## config.mk

```make
export PLATFORM = asap7
export DESIGN_NAME = m_st7789_rx
export DESIGN_NICKNAME = d
export VERILOG_FILES = /design/src/rtl/m_st7789_rx.sv
export SDC_FILE = /design/constraint.sdc
export NUM_CORES = 1
export LEC_CHECK = 0
export BUFFER_PORTS_ARGS = -buffer_cell BUFx2_ASAP7_75t_R
export CAP_MARGIN = 30
export CORE_UTILIZATION = 55
export CORNER = BC
export CTS_CLUSTER_DIAMETER = 50
export DETAILED_ROUTE_END_ITERATION = 6
export GPL_ROUTABILITY_DRIVEN = 0
export GPL_TIMING_DRIVEN = 0
export PLACE_DENSITY = 0.76
export SYNTH_ARGS = -nofsm -noshare
export SYNTH_HDL_FRONTEND = slang
export SYNTH_SLANG_ARGS = --single-unit
export TNS_END_PERCENT = 20
```

## constraint.sdc

```tcl
# times in ps, capacitances in fF
create_clock -name w_clk -period 297 [get_ports w_clk]
set_clock_uncertainty 15 [all_clocks]
set_input_delay 29.7 -clock w_clk [delete_from_list [all_inputs] [get_ports w_clk]]
set_output_delay 29.7 -clock w_clk [all_outputs]
set_load 2 [all_outputs]
```

## src/rtl/m_st7789_rx.sv

```systemverilog
// ST7789 SPI responder: deserialises the 9-bit DC+byte stream, decodes the command subset we
// use and turns RAMWR pixel pairs into framebuffer write strobes.
module m_st7789_rx #(
  parameter int unsigned IDLE_RESYNC = 64
) (
  input  logic        w_clk,
  input  logic        w_rst_n,
  input  logic        st7789_SCL,
  input  logic        st7789_SDA,
  input  logic        st7789_DC,
  input  logic        st7789_RES,
  output logic        o_we,
  output logic [15:0] o_waddr,
  output logic [15:0] o_wdata,
  output logic        o_frame_done,
  output logic        o_disp_on,
  output logic        o_invert,
  output logic [7:0]  o_madctl,
  output logic [7:0]  o_colmod
);

  localparam int unsigned IdleW = $clog2(IDLE_RESYNC + 1);

  typedef enum logic [2:0] {
    StIdle, StCaset, StRaset, StParam1, StRamwrHi, StRamwrLo
  } state_e;

  logic rst;
  assign rst = !w_rst_n || !st7789_RES;

  logic             r_scl, r_sda, r_dc, r_scl_d, r_sda_d, r_dc_d;
  logic             rise;
  logic [2:0]       bit_cnt;
  logic [6:0]       shift;
  logic [IdleW-1:0] idle_cnt;
  logic             byte_v, byte_dc;
  logic [7:0]       byte_q;

  assign rise = !r_scl_d && r_scl;

  // SCL registers reset high so a released reset with SCL idling never looks like an edge.
  always_ff @(posedge w_clk) begin
    if (rst) begin
      r_scl    <= 1'b1;
      r_sda    <= 1'b0;
      r_dc     <= 1'b0;
      r_scl_d  <= 1'b1;
      r_sda_d  <= 1'b0;
      r_dc_d   <= 1'b0;
      bit_cnt  <= 3'd0;
      shift    <= 7'd0;
      idle_cnt <= '0;
      byte_v   <= 1'b0;
      byte_dc  <= 1'b0;
      byte_q   <= 8'd0;
    end else begin
      r_scl   <= st7789_SCL;
      r_sda   <= st7789_SDA;
      r_dc    <= st7789_DC;
      r_scl_d <= r_scl;
      r_sda_d <= r_sda;
      r_dc_d  <= r_dc;
      byte_v  <= 1'b0;
      if (rise) begin
        idle_cnt <= '0;
        shift    <= {shift[5:0], r_sda_d};
        bit_cnt  <= bit_cnt + 3'd1;
        if (bit_cnt == 3'd7) begin
          byte_v  <= 1'b1;
          byte_q  <= {shift, r_sda_d};
          byte_dc <= r_dc_d;
        end
      end else if (idle_cnt == IdleW'(IDLE_RESYNC)) begin
        bit_cnt <= 3'd0;
      end else begin
        idle_cnt <= idle_cnt + IdleW'(1);
      end
    end
  end

  state_e     state;
  logic [1:0] pidx;
  logic [7:0] start_lo, hi_byte;
  logic       param_sel;
  logic [7:0] xs, xe, ys, ye, x, y;

  always_ff @(posedge w_clk) begin
    if (rst) begin
      state        <= StIdle;
      pidx         <= 2'd0;
      start_lo     <= 8'd0;
      hi_byte      <= 8'd0;
      param_sel    <= 1'b0;
      xs           <= 8'd0;
      xe           <= 8'd239;
      ys           <= 8'd0;
      ye           <= 8'd239;
      x            <= 8'd0;
      y            <= 8'd0;
      o_we         <= 1'b0;
      o_waddr      <= 16'd0;
      o_wdata      <= 16'd0;
      o_frame_done <= 1'b0;
      o_disp_on    <= 1'b0;
      o_invert     <= 1'b0;
      o_madctl     <= 8'd0;
      o_colmod     <= 8'd0;
    end else begin
      o_we         <= 1'b0;
      o_frame_done <= 1'b0;
      if (byte_v && !byte_dc) begin
        state <= StIdle;
        pidx  <= 2'd0;
        case (byte_q)
          8'h2A: state <= StCaset;
          8'h2B: state <= StRaset;
          8'h2C: begin
            state <= StRamwrHi;
            x     <= xs;
            y     <= ys;
          end
          8'h36: begin
            state     <= StParam1;
            param_sel <= 1'b0;
          end
          8'h3A: begin
            state     <= StParam1;
            param_sel <= 1'b1;
          end
          8'h01: begin
            xs        <= 8'd0;
            xe        <= 8'd239;
            ys        <= 8'd0;
            ye        <= 8'd239;
            o_disp_on <= 1'b0;
            o_invert  <= 1'b0;
            o_madctl  <= 8'd0;
            o_colmod  <= 8'd0;
          end
          8'h20: o_invert  <= 1'b0;
          8'h21: o_invert  <= 1'b1;
          8'h28: o_disp_on <= 1'b0;
          8'h29: o_disp_on <= 1'b1;
          default: ;
        endcase
      end else if (byte_v) begin
        case (state)
          StCaset, StRaset: begin
            pidx <= pidx + 2'd1;
            if (pidx == 2'd1) start_lo <= byte_q;
            // Window only commits once the end low byte arrives.
            if (pidx == 2'd3) begin
              state <= StIdle;
              if (state == StCaset) begin
                xs <= start_lo;
                xe <= byte_q;
              end else begin
                ys <= start_lo;
                ye <= byte_q;
              end
            end
          end
          StParam1: begin
            state <= StIdle;
            if (param_sel) o_colmod <= byte_q;
            else           o_madctl <= byte_q;
          end
          StRamwrHi: begin
            hi_byte <= byte_q;
            state   <= StRamwrLo;
          end
          StRamwrLo: begin
            state   <= StRamwrHi;
            o_we    <= 1'b1;
            o_waddr <= {y, x};
            o_wdata <= {hi_byte, byte_q};
            if (x != xe) begin
              x <= x + 8'd1;
            end else if (y != ye) begin
              x <= xs;
              y <= y + 8'd1;
            end else begin
              x            <= xs;
              y            <= ys;
              o_frame_done <= 1'b1;
            end
          end
          default: ;
        endcase
      end
    end
  end

endmodule

```

Yosys cells after proc, flatten, opt, wreduce, memory -nomap -nowiden
Cells that the tools add are included.
{"block": "op_classes", "n_bitwise": 4, "n_mux": 54, "eq_ne": 27, "addsub": 5, "n_reduce_logical": 43}
{"cell": "$mux W8", "count": 41}
{"cell": "$eq A8 B6 Y1 const B", "count": 9}
{"cell": "$pmux W3 S4", "count": 2}
{"cell": "$reduce_bool A2 Y1", "count": 11}
{"cell": "$add A8 B1 Y8 const B", "count": 2}
{"cell": "$ne A8 B8 Y1", "count": 2}
{"cell": "$reduce_and A4 Y1", "count": 4}
{"cell": "$mux W3", "count": 5}
{"cell": "$reduce_or A2 Y1", "count": 7}
{"cell": "$reduce_and A3 Y1", "count": 4}
{"cell": "$reduce_and A2 Y1", "count": 5}
{"cell": "$reduce_and A5 Y1", "count": 2}
{"cell": "$eq A3 B3 Y1 const B", "count": 3}
{"cell": "$eq A8 B1 Y1 const B", "count": 1}
{"cell": "$add A7 B1 Y7 const B", "count": 1}
{"cell": "$eq A7 B7 Y1 const B", "count": 1}
{"cell": "$eq A3 B2 Y1 const B", "count": 2}
{"cell": "$ne A2 B1 Y1 const B", "count": 3}
{"cell": "$pmux W1 S2", "count": 3}
{"cell": "$reduce_bool A5 Y1", "count": 1}
{"cell": "$reduce_or A5 Y1", "count": 1}
{"cell": "$logic_not A1 Y1", "count": 4}
{"cell": "$ne A2 B2 Y1 const B", "count": 2}
{"cell": "$not A1 Y1", "count": 4}
{"cell": "10 further kinds", "count": 13}
{"block": "totals", "out_inout_bits": 52, "elab_cells": 164, "register_bits": 155, "input_bits": 6}

Depth between registers and ports, before layout
Gate-level depths: netlist of run 1.
{"block": "logic_depth", "ltp_word": 6, "depth_mapped": 10, "ltp_nobuf": 6}

Worst setup path after synthesis of run 1
Ideal clock, no wire load.
{"block": "synth_timing", "kind": "reg2reg", "from": "register byte_v", "to": "register xs[7]", "path_buffers": 3, "stages_incl_launch_ff": 10, "setup_time_ps": 15.2, "t_arrival_ps": 211.0, "required_time_ps": 266.8, "path_slack_ps": 55.8, "synth_period_minus_slack_ps": 241.2, "cell_sequence": "DFFHQNx1 > BUFx6f > INVx4 > AND5x2 > AO32x1 > BUFx3 > OAI21x1 > BUFx6f > NAND2x1 > OA211x2"}
{"block": "synth_via", "elab_chain_len": 3, "word_cells_on_any_way": 8, "cone_classes": "eq/ne (1); mux (1); reduce/logical (6)"}
{"item": "start, declared", "line": "36", "text": "logic byte_v, byte_dc;"}
{"item": "start signal, assigned", "line": "53", "text": "byte_v <= 1'b0;"}
{"item": "start signal, assigned", "line": "63", "text": "byte_v <= 1'b0;"}
{"item": "start signal, assigned", "line": "69", "text": "byte_v <= 1'b1;"}
{"item": "$logic_and A1 B1 Y1", "line": "111", "text": "if (byte_v && !byte_dc) begin"}
{"item": "$ne A2 B1 Y1 (no line) / $reduce_bool A2 Y1 (equally long branches)"}
{"item": "$reduce_and A5 Y1 (no line)"}
{"item": "end signal, assigned", "line": "155", "text": "xs <= start_lo;"}
{"item": "end, declared", "line": "85", "text": "logic [7:0] xs, xe, ys, ye, x, y;"}
Several ways; a longest one is shown, not always the timed one.
A chain may end at the register's enable or synchronous reset.

Worst setup path in the final report of run 1
{"block": "layout_timing", "from": "register state[2]", "to": "register y[0]"}
{"block": "layout_via", "elab_chain_len": 3}
{"item": "start, declared", "line": "81", "text": "state_e state;"}
{"item": "start signal, assigned", "line": "89", "text": "state <= StIdle;"}
{"item": "start signal, assigned", "line": "112", "text": "state <= StIdle;"}
{"item": "start signal, assigned", "line": "115", "text": "8'h2A: state <= StCaset;"}
{"item": "$eq A3 B3 Y1", "line": "147", "text": "case (state)"}
{"item": "$reduce_bool A2 Y1 (no line)"}
{"item": "$reduce_and A4 Y1 (no line)"}
{"item": "end signal, assigned", "line": "120", "text": "y <= ys;"}
{"item": "end signal, assigned", "line": "181", "text": "y <= y + 8'd1;"}
{"item": "end signal, assigned", "line": "184", "text": "y <= ys;"}
{"item": "end, declared", "line": "85"}
Every way passes these cells.

==> flow_summary.toml, run 1 <==
[status]
status = "finished clean"

[cells_and_area]
postLayoutCoreUtil = 0.643
syn_to_final_growth_pct = 14.1
regArea_um2 = 45.2
diodes = 0
fin_nets = 907
fillers = 944
multi_input_area_um2 = 49.5
drive_above_1_share = 0.394
fin_area_um2 = 119

[grt]
grt_max_degree = 17
grt_pass1_wl_um = 3410
track_usage = 0.108
grt.overflow.total = 0
first_global_vias = 7002

[sta]
rsz0062_at_grt = "no"
finalCritPeriodShare = 0.884
worst_slew_pin_slew_ps = 71.2
setup_viol = 0
hold_viol_final = 0
fin_crit_ps = 263
max_freq_mhz = 3810
drv_slew = 0
setup-tns-final_ps = 0
slew-limit-headroom = 0.778
whs_ps = 2.29

[clocking]
h-tree-depth = 4
cts.reportedPaths.clkPinSlew_ps = 12
cts_tree = "built"
insertion_delay_ps = 64
cts_root_buffer = "BUFx4"
clock_sinks = 155
cts_setup_buffers = 0
cts_buffers = 17
clock_path_buffers = 2

[placed_design]
io_buffers = 57
postPlaceCellArea_um2 = 111
hpwl_um = 1600

[setup_path]
critPathLaunchType = "flop"
criticalPathCategory = "reg2reg"
max_stage_delay_ps = 52
path_cells = "INVx1 -> AND4x1 -> AO31x2 -> NAND2x1 -> OR3x1 -> OA211x2"
worstPathArrival_ps = 307
cp_max_fo = 10
end_kind = "flop"
cp_slowest_cell = "DFFHQNx1"
critPathRequiredTime_ps = 341

[synth]
synthMostInstantiatedCell = "DFFHQNx1"
yosysTopAreaCell = "DFFHQNx1"
yosysUniqueCellTypes = 36
netlist_instances = 809
syn_nets = 815
ys_warn_count = 1
synth_async_sr_flop_share = 0
synth_top_area_frac = 0.433
synth.avg_cell_area_um2 = 0.129
ys_ff_latch = 155
syn-cell-area_um2 = 104
synth-main-ff-cell = "DFFHQNx1"
synth_common_cells = "155 x DFFHQNx1, 116 x NAND2x1, 105 x INVx1, 103 x OA211x2, 49 x BUFx2"
synth_sequential_area_ratio = 0.433
synth.area.top_cells = "DFFHQNx1 43%, OA211x2 12%, NAND2x1 9.7%"

[detailed_routing]
ant_nets = 0
vias_per_cell = 7.36
wl_um = 2180
drt-wirelength-per-cell_um = 2.15
vias = 7460
drc = 0
drt_iter0_markers = 219
drt_pass1_iterations = 4

[power_and_ir_drop]
ir_drop_uv = 5820
leakage_nw = 84.6
power-per-cell-area_mw_per_mm2 = 14600

[worst_hold_path]
hold_path_class = "in2reg"

[die]
dieWidth_um = 15.8
die_area_um2 = 249
die_h_um = 15.8
std_cell_rows = 50
start_util = 0.564
coreArea_um2 = 185
boundaryPins = 58

[flow_run]
drv_cap = 0
[stage by stage]
stage / setup WS (ps) / std cells / power (mW)
6_report: 34.4 / 1014 / 1.73
5_1_grt: 28.1 / 1014 / 1.76
4_1_cts: 39.0 / 1014 / 1.74
3_5_place_dp: 36.6 / 966 / 0.843
3_3_place_gp: 37.6 / 966 / 0.842
2_1_floorplan: 55.8 / 809 / 0.835
[area by class of cell]
| class | instances | area share |
|---|---|---|
| timing repair buffer | 73 | 0.0447 |
| multi-input combinational | 485 | 0.416 |
| buffer | 62 | 0.0412 |
| sequential | 155 | 0.379 |
| inverter | 107 | 0.0398 |
| clock buffer | 28 | 0.0520 |
| tap | 100 | 0.0245 |
| clock inverter | 4 | 0.00269 |
[cell families after synthesis]
logic type,Yosys count,synth area share
AOI/OAI and AO/OA,203,0.217
DFF,155,0.433
and+or+nand+nor,261,0.226
xor gates and xnor gates,20,0.0307
adders and majority gates,1,0.00126
buffers and inverters,169,0.0925
[power by group]
part / switching [mW] / leakage [nW] / internal, mW
clock network: 0.317 / 6.21 / 0.596
logic: 0.0197 / 53.5 / 0.0115
registers: 0.00130 / 24.9 / 0.789
total: 0.338 / 84.6 / 1.40
[sequential cells by signal, summed over array words and instances, names as in the netlist, 2 cells and up]
signal	cells
ye	8
xs	8
xe	8
o_colmod	8
o_waddr	16
shift	7
o_wdata	16
ys	8
pidx	2
hi_byte	8
y	8
bit_cnt	3
o_madctl	8
start_lo	8
state	3
x	8
idle_cnt	7
byte_q	8
[cell usage in the layout (no fill, tap or decap), types with 18 or more instances in the layout]
cell        n
AND2x2     37
AND3x1     27
AO21x1     45
BUFx2     124
DFFHQNx1  155
INVx1     105
NAND2x1   116
NOR2x1     19
OA211x2   103
OA21x2     18
OR3x1      28
[routing by layer]
| metal | wire length, um | GRT usage | up-vias |
|---|---|---|---|
| M7 | 1 | 0.000921 | - |
| M6 | 0 | 0.000512 | 2 |
| M5 | 57 | 0.0284 | 2 |
| M4 | 197 | 0.0301 | 77 |
| M3 | 1110 | 0.226 | 502 |
| M2 | 818 | 0.240 | 3972 |
| M1 | - | - | 2905 |
[path summary, 6_finish.rpt]
path               from  slack, ps      to  cells after the start
max            state[2]         34    y[0]                      6
min          st7789_SCL          2   r_scl                      5
max reg2reg    state[2]         34    y[0]                      6
min reg2reg        r_dc         17  r_dc_d                      1
[timing repair]
action	CTS	global route
hold endpoints to repair	3	0
hold buffers	16	0
gates resized for setup	0	0
[worst max-delay path: cells and delay by family (launching register included)]
family,cells,cell delay [ps]
AND/OR/NAND/NOR,3,91
AO/OA/AOI/OAI,2,66
flip-flops,1,52
buffers and inverters,1,30
Power figures use the tool's default switching activity.
==> run 2, diff against run 1 <==
--- a/config.mk
+++ b/config.mk
@@ -13,7 +13,7 @@
 export DETAILED_ROUTE_END_ITERATION = 6
 export GPL_ROUTABILITY_DRIVEN = 0
 export GPL_TIMING_DRIVEN = 0
-export PLACE_DENSITY = 0.76
+export PLACE_DENSITY = 0.84
 export SYNTH_ARGS = -nofsm -noshare
 export SYNTH_HDL_FRONTEND = slang
 export SYNTH_SLANG_ARGS = --single-unit
==> flow_summary.toml, run 2 (synthesis results as in run 1) <==
[status]
status = "finished clean"

[worst_hold_path]
hold_start = "st7789_DC"
hold_depth = 6
hold_path_class = "in2reg"
hold_end = "r_dc"

[setup_path]
criticalPathCategory = "reg2reg"
r2r_start = "byte_q[0]"
path_cells = "BUFx4f -> INVx2 -> AND5x1 -> AO32x1 -> BUFx3 -> OAI21x1 -> BUFx6f -> NAND2x1 -> OA211x2"
cp_max_fo = 10
max_stage_delay_ps = 37
cp_slowest_cell = "DFFHQNx1"
rr_endpoint = "xs[5]"
critPathTopFamily = "buffers and inverters"
worstPathArrival_ps = 298
critPathLaunchType = "flop"
rr_worst_depth = 9
end_kind = "flop"
critPathRequiredTime_ps = 335
cp_num_buf_inv = 4
reg2reg_slack_ps = 37

[power_and_ir_drop]
clkPwrFrac = 0.507
total_power_mw = 1.67
leakage_nw = 84.0
p_int_mw = 1.31
p_sw_frac = 0.214
power_switching_uw = 357
p_comb_frac = 0.019
power-per-cell-area_mw_per_mm2 = 14100
ir_drop_uv = 5610
seqPwrFrac = 0.474

[clocking]
clock_path_buffers = 2
cts.reportedPaths.clkPinSlew_ps = 13
insertion_delay_ps = 63
cts_root_buffer = "BUFx4"
cts_setup_buffers = 0
cts_buffers = 17
cts_tree = "built"
clock_sinks = 155
h-tree-depth = 4

[cells_and_area]
drive_above_1_share = 0.395
syn_to_final_growth_pct = 13.7
fin_nets = 908
diodes = 0
fin_area_um2 = 119
final_common_cell = "DFFHQNx1"
largestRegisters = "o_waddr (16), o_wdata (16)"
fillers = 878
layout_common_cells = "155 x DFFHQNx1, 125 x BUFx2, 116 x NAND2x1, 105 x INVx1, 103 x OA211x2"

[die]
start_util = 0.564
coreArea_um2 = 185
dieWidth_um = 15.8
die_area_um2 = 249
boundaryPins = 58
die_h_um = 15.8
std_cell_rows = 50

[sta]
whs_ps = 11.3
drv_slew = 0
rsz0062_at_grt = "no"
max_freq_mhz = 3840
hold_viol_final = 0
worst_slew_pin_slew_ps = 73.1
setup_viol = 0
finalCritPeriodShare = 0.876
setup_slack_ps = 36.7
slew-limit-headroom = 0.771
fin_crit_ps = 260
setup-tns-final_ps = 0

[detailed_routing]
wl_m4_um = 243
drt_pass1_iterations = 4
drt-wirelength-per-cell_um = 2.14
vias_per_cell = 7.35
m2_length_um = 792
drt_iter0_markers = 225
m3_wirelength_um = 1090
vias = 7456
ant_nets = 0
wl_um = 2170
drc = 0

[placed_design]
postPlaceCellArea_um2 = 111
pre_cts_slack_ps = 37.2
io_buffers = 57
hpwl_um = 1570

[grt]
track_usage = 0.107
grt_max_degree = 17
grt_pass1_wl_um = 3360
grt.overflow.total = 0
first_global_vias = 6811

[flow_run]
drv_cap = 0
-- run 2: layout make-up --
| type | instances | area (um2) | area share |
|---|---|---|---|
| flip-flops and latches | 155 | 45.2 | 0.381 |
| well taps | 100 | 2.92 | 0.0246 |
| clock inverters | 8 | 0.802 | 0.00676 |
| clock buffers | 24 | 5.18 | 0.0436 |
| repair buffers | 74 | 5.39 | 0.0455 |
| plain buffers | 62 | 4.91 | 0.0414 |
| inverters | 107 | 4.74 | 0.0399 |
| multi-input cells | 485 | 49.5 | 0.417 |
-- run 2: layer usage --
metal	track usage	share of wire
M3	0.223	0.50
M5	0.0246	0.023
M4	0.0294	0.11
M7	0	0
M2	0.241	0.36
M6	0	0
-- run 2: metrics by stage --
stage / util / cells
after global routing: 0.641 / 1015
after global placement: 0.602 / 966
after floorplan: - / 809
after CTS: 0.641 / 1015
final: 0.641 / 1015
after detailed placement: 0.602 / 966
-- run 2: timing repair --
item                                    CTS  global route
endpoints found under the hold margin     3             0
endpoints found under the setup margin    0             0
resized for setup                         0             0
hold buffers                             17             0
-- run 2: how the worst max path moves through the flow --
| stage | start | to | slack, ps | cells past startpoint |
|---|---|---|---|---|
| detailed placement | state[2] | y[0] | 37 | 6 |
| global route | state[2] | y[0] | 30 | 6 |
| finish | byte_q[0] | xs[5] | 37 | 9 |
| floorplan | byte_v | xs[7] | 56 | 9 |
| global placement | state[2] | y[0] | 39 | 6 |
| CTS | state[2] | y[0] | 40 | 6 |
-- run 2: tightest hold or removal path: cells and delay by family --
| family | cells | cell delay (ps) |
|---|---|---|
| buffers and inverters | 5 | 59 |
| AND/OR/NAND/NOR | 1 | 11 |
-- run 2: power groups by stage --
stage	Combinational, mW	Clock, mW	Sequential (mW)
5_1_grt	0.0329	0.870	0.789
3_3_place_gp	0.0267	0	0.816
6_report	0.0319	0.846	0.790
4_1_cts	0.0313	0.847	0.791
2_1_floorplan	0.0188	0	0.816
3_5_place_dp	0.0269	0	0.816
==> run 3, diff against run 2 <==
--- a/config.mk
+++ b/config.mk
@@ -7,13 +7,15 @@
 export LEC_CHECK = 0
 export BUFFER_PORTS_ARGS = -buffer_cell BUFx2_ASAP7_75t_R
 export CAP_MARGIN = 30
-export CORE_UTILIZATION = 55
+export CELL_PAD_IN_SITES_DETAIL_PLACEMENT = 2
+export CELL_PAD_IN_SITES_GLOBAL_PLACEMENT = 2
+export CORE_UTILIZATION = 43
 export CORNER = BC
 export CTS_CLUSTER_DIAMETER = 50
 export DETAILED_ROUTE_END_ITERATION = 6
 export GPL_ROUTABILITY_DRIVEN = 0
 export GPL_TIMING_DRIVEN = 0
-export PLACE_DENSITY = 0.84
+export PLACE_DENSITY = 0.94
 export SYNTH_ARGS = -nofsm -noshare
 export SYNTH_HDL_FRONTEND = slang
 export SYNTH_SLANG_ARGS = --single-unit
==> constraint.sdc (replaced) <==
# times in ps, capacitances in fF
create_clock -name w_clk -period 330 [get_ports w_clk]
set_clock_uncertainty 15 [all_clocks]
set_input_delay 16.5 -clock w_clk [delete_from_list [all_inputs] [get_ports w_clk]]
set_output_delay 16.5 -clock w_clk [all_outputs]
set_load 2 [all_outputs]
==> flow_summary.toml, run 3 (synthesis results as in run 1) <==
[detailed_routing]
drc = 0
drt_iter0_markers = 172
vias = 7924
vias_per_cell = 7.65
wl_um = 2970
drt-wirelength-per-cell_um = 2.87
ant_nets = 0
drt_pass1_iterations = 4

[grt]
grt.overflow.total = 0
grt_max_degree = 17
first_global_vias = 7726
grt_use_m4 = 0.0242
track_usage = 0.119
grt_pass1_wl_um = 4480
m2_usage = 0.251
m3_usage = 0.268
grt-busiest-layer = "M3"

[cells_and_area]
final_common_cell = "DFFHQNx1"
multi_input_area_um2 = 49.5
syn_to_final_growth_pct = 14.8
largestRegisters = "o_waddr (16), o_wdata (16)"
regArea_um2 = 45.2
diodes = 0
drive_above_1_share = 0.399
fillers = 1548
fin_nets = 915
layout_common_cells = "155 x DFFHQNx1, 130 x BUFx2, 116 x NAND2x1, 105 x INVx1, 103 x OA211x2"

[setup_path]
cp_max_fo = 10
rr_endpoint = "xs[7]"
worstPathArrival_ps = 319
r2r_start = "byte_q[0]"
reg2reg_slack_ps = 50
end_kind = "flop"
criticalPathCategory = "reg2reg"
rr_worst_depth = 9
critPathRequiredTime_ps = 369
critPathLaunchType = "flop"

[power_and_ir_drop]
p_comb_frac = 0.023
p_int_mw = 1.05
power-per-cell-area_mw_per_mm2 = 11800
power_switching_uw = 365
leakage_nw = 83.3
seqPwrFrac = 0.502
ir_drop_uv = 4970
clkPwrFrac = 0.476
p_sw_frac = 0.258

[clocking]
clock_sinks = 155
cts_tree = "built"
cts_setup_buffers = 0
h-tree-depth = 4
cts.reportedPaths.clkPinSlew_ps = 18
cts_buffers = 17
clock_path_buffers = 2
cts_root_buffer = "BUFx4"
post_cts_resized = 0
insertion_delay_ps = 66

[worst_hold_path]
hold_start = "st7789_RES"
hold_depth = 5
hold_end = "idle_cnt[3]"
hold_path_class = "in2reg"

[placed_design]
hpwl_um = 1890
io_buffers = 57
pre_cts_slack_ps = 63.6

[die]
die_h_um = 17.6
die_area_um2 = 309
coreArea_um2 = 239
dieWidth_um = 17.6
boundaryPins = 58
std_cell_rows = 57
start_util = 0.436

[sta]
setup_slack_ps = 49.9
drv_slew = 0
hold_viol_final = 4
max_freq_mhz = 3570
slew-limit-headroom = 0.764
fin_crit_ps = 280
rsz0062_at_grt = "no"
worst_slew_pin_slew_ps = 75.6
whs_ps = -0.983
setup_viol = 0
setup-tns-final_ps = 0
finalCritPeriodShare = 0.849

[status]
violations = "negative hold slack"
status = "finished with violations"

[flow_run]
drv_cap = 0
==> run 3: timing repair <==
action | 4_1_cts | 5_1_grt
setup endpoints to repair | 0 | 0
endpoints found under the hold margin | 5 | 0
hold buffers | 24 | 0
==> run 3: worst max-delay path by stage <==
stage	slack (ps)	end	startpoint	cells after the start
final	50	xs[7]	byte_q[0]	9
after global routing	47	xs[7]	byte_q[0]	9
after CTS	62	xs[7]	byte_q[0]	9
after detailed placement	64	y[0]	state[2]	6
after global placement	65	y[0]	state[2]	6
after floorplan	89	xs[7]	byte_v	9
==> run 3: critical path, stage by stage (launching register included) <==
cell and delay (ps):
DFFHQNx1 38, BUFx4f 20, INVx2 17, AND5x1 38
AO32x1 23, BUFx3 19, OAI21x1 31, BUFx6f 27
NAND2x1 12, OA211x2 21
==> run 3: through the flow <==
| step | utilization | area (um2) | power [mW] | std cells |
|---|---|---|---|---|
| after floorplan | - | 104 | 0.751 | 809 |
| after global routing | 0.501 | 120 | 1.44 | 1036 |
| after global placement | 0.467 | 112 | 0.759 | 980 |
| after detailed placement | 0.467 | 112 | 0.759 | 980 |
| after CTS | 0.501 | 120 | 1.41 | 1036 |
| final | 0.501 | 120 | 1.42 | 1036 |
==> run 3: area by class of cell <==
type,count,area share
Buffer,62,0.0410
Clock buffer,18,0.0291
Clock inverter,14,0.0232
Inverter,107,0.0395
Multi-Input combinational cell,485,0.413
Sequential cell,155,0.377
Tap cell,114,0.0277
Timing Repair Buffer,81,0.0493
==> run 3: routing by layer <==
metal,vias to the layer above,routed length [um]
M5,2,80
M1,2921,-
M7,-,0
M4,87,189
M2,4506,1100
M3,408,1610
M6,0,1
==> run 3: power groups by stage <==
stage	logic, mW	clock network (mW)	registers [mW]
detailed placement	0.0250	0	0.734
global placement	0.0247	0	0.734
floorplan	0.0170	0	0.734
CTS	0.0310	0.671	0.711
finish	0.0320	0.674	0.710
global route	0.0330	0.697	0.710
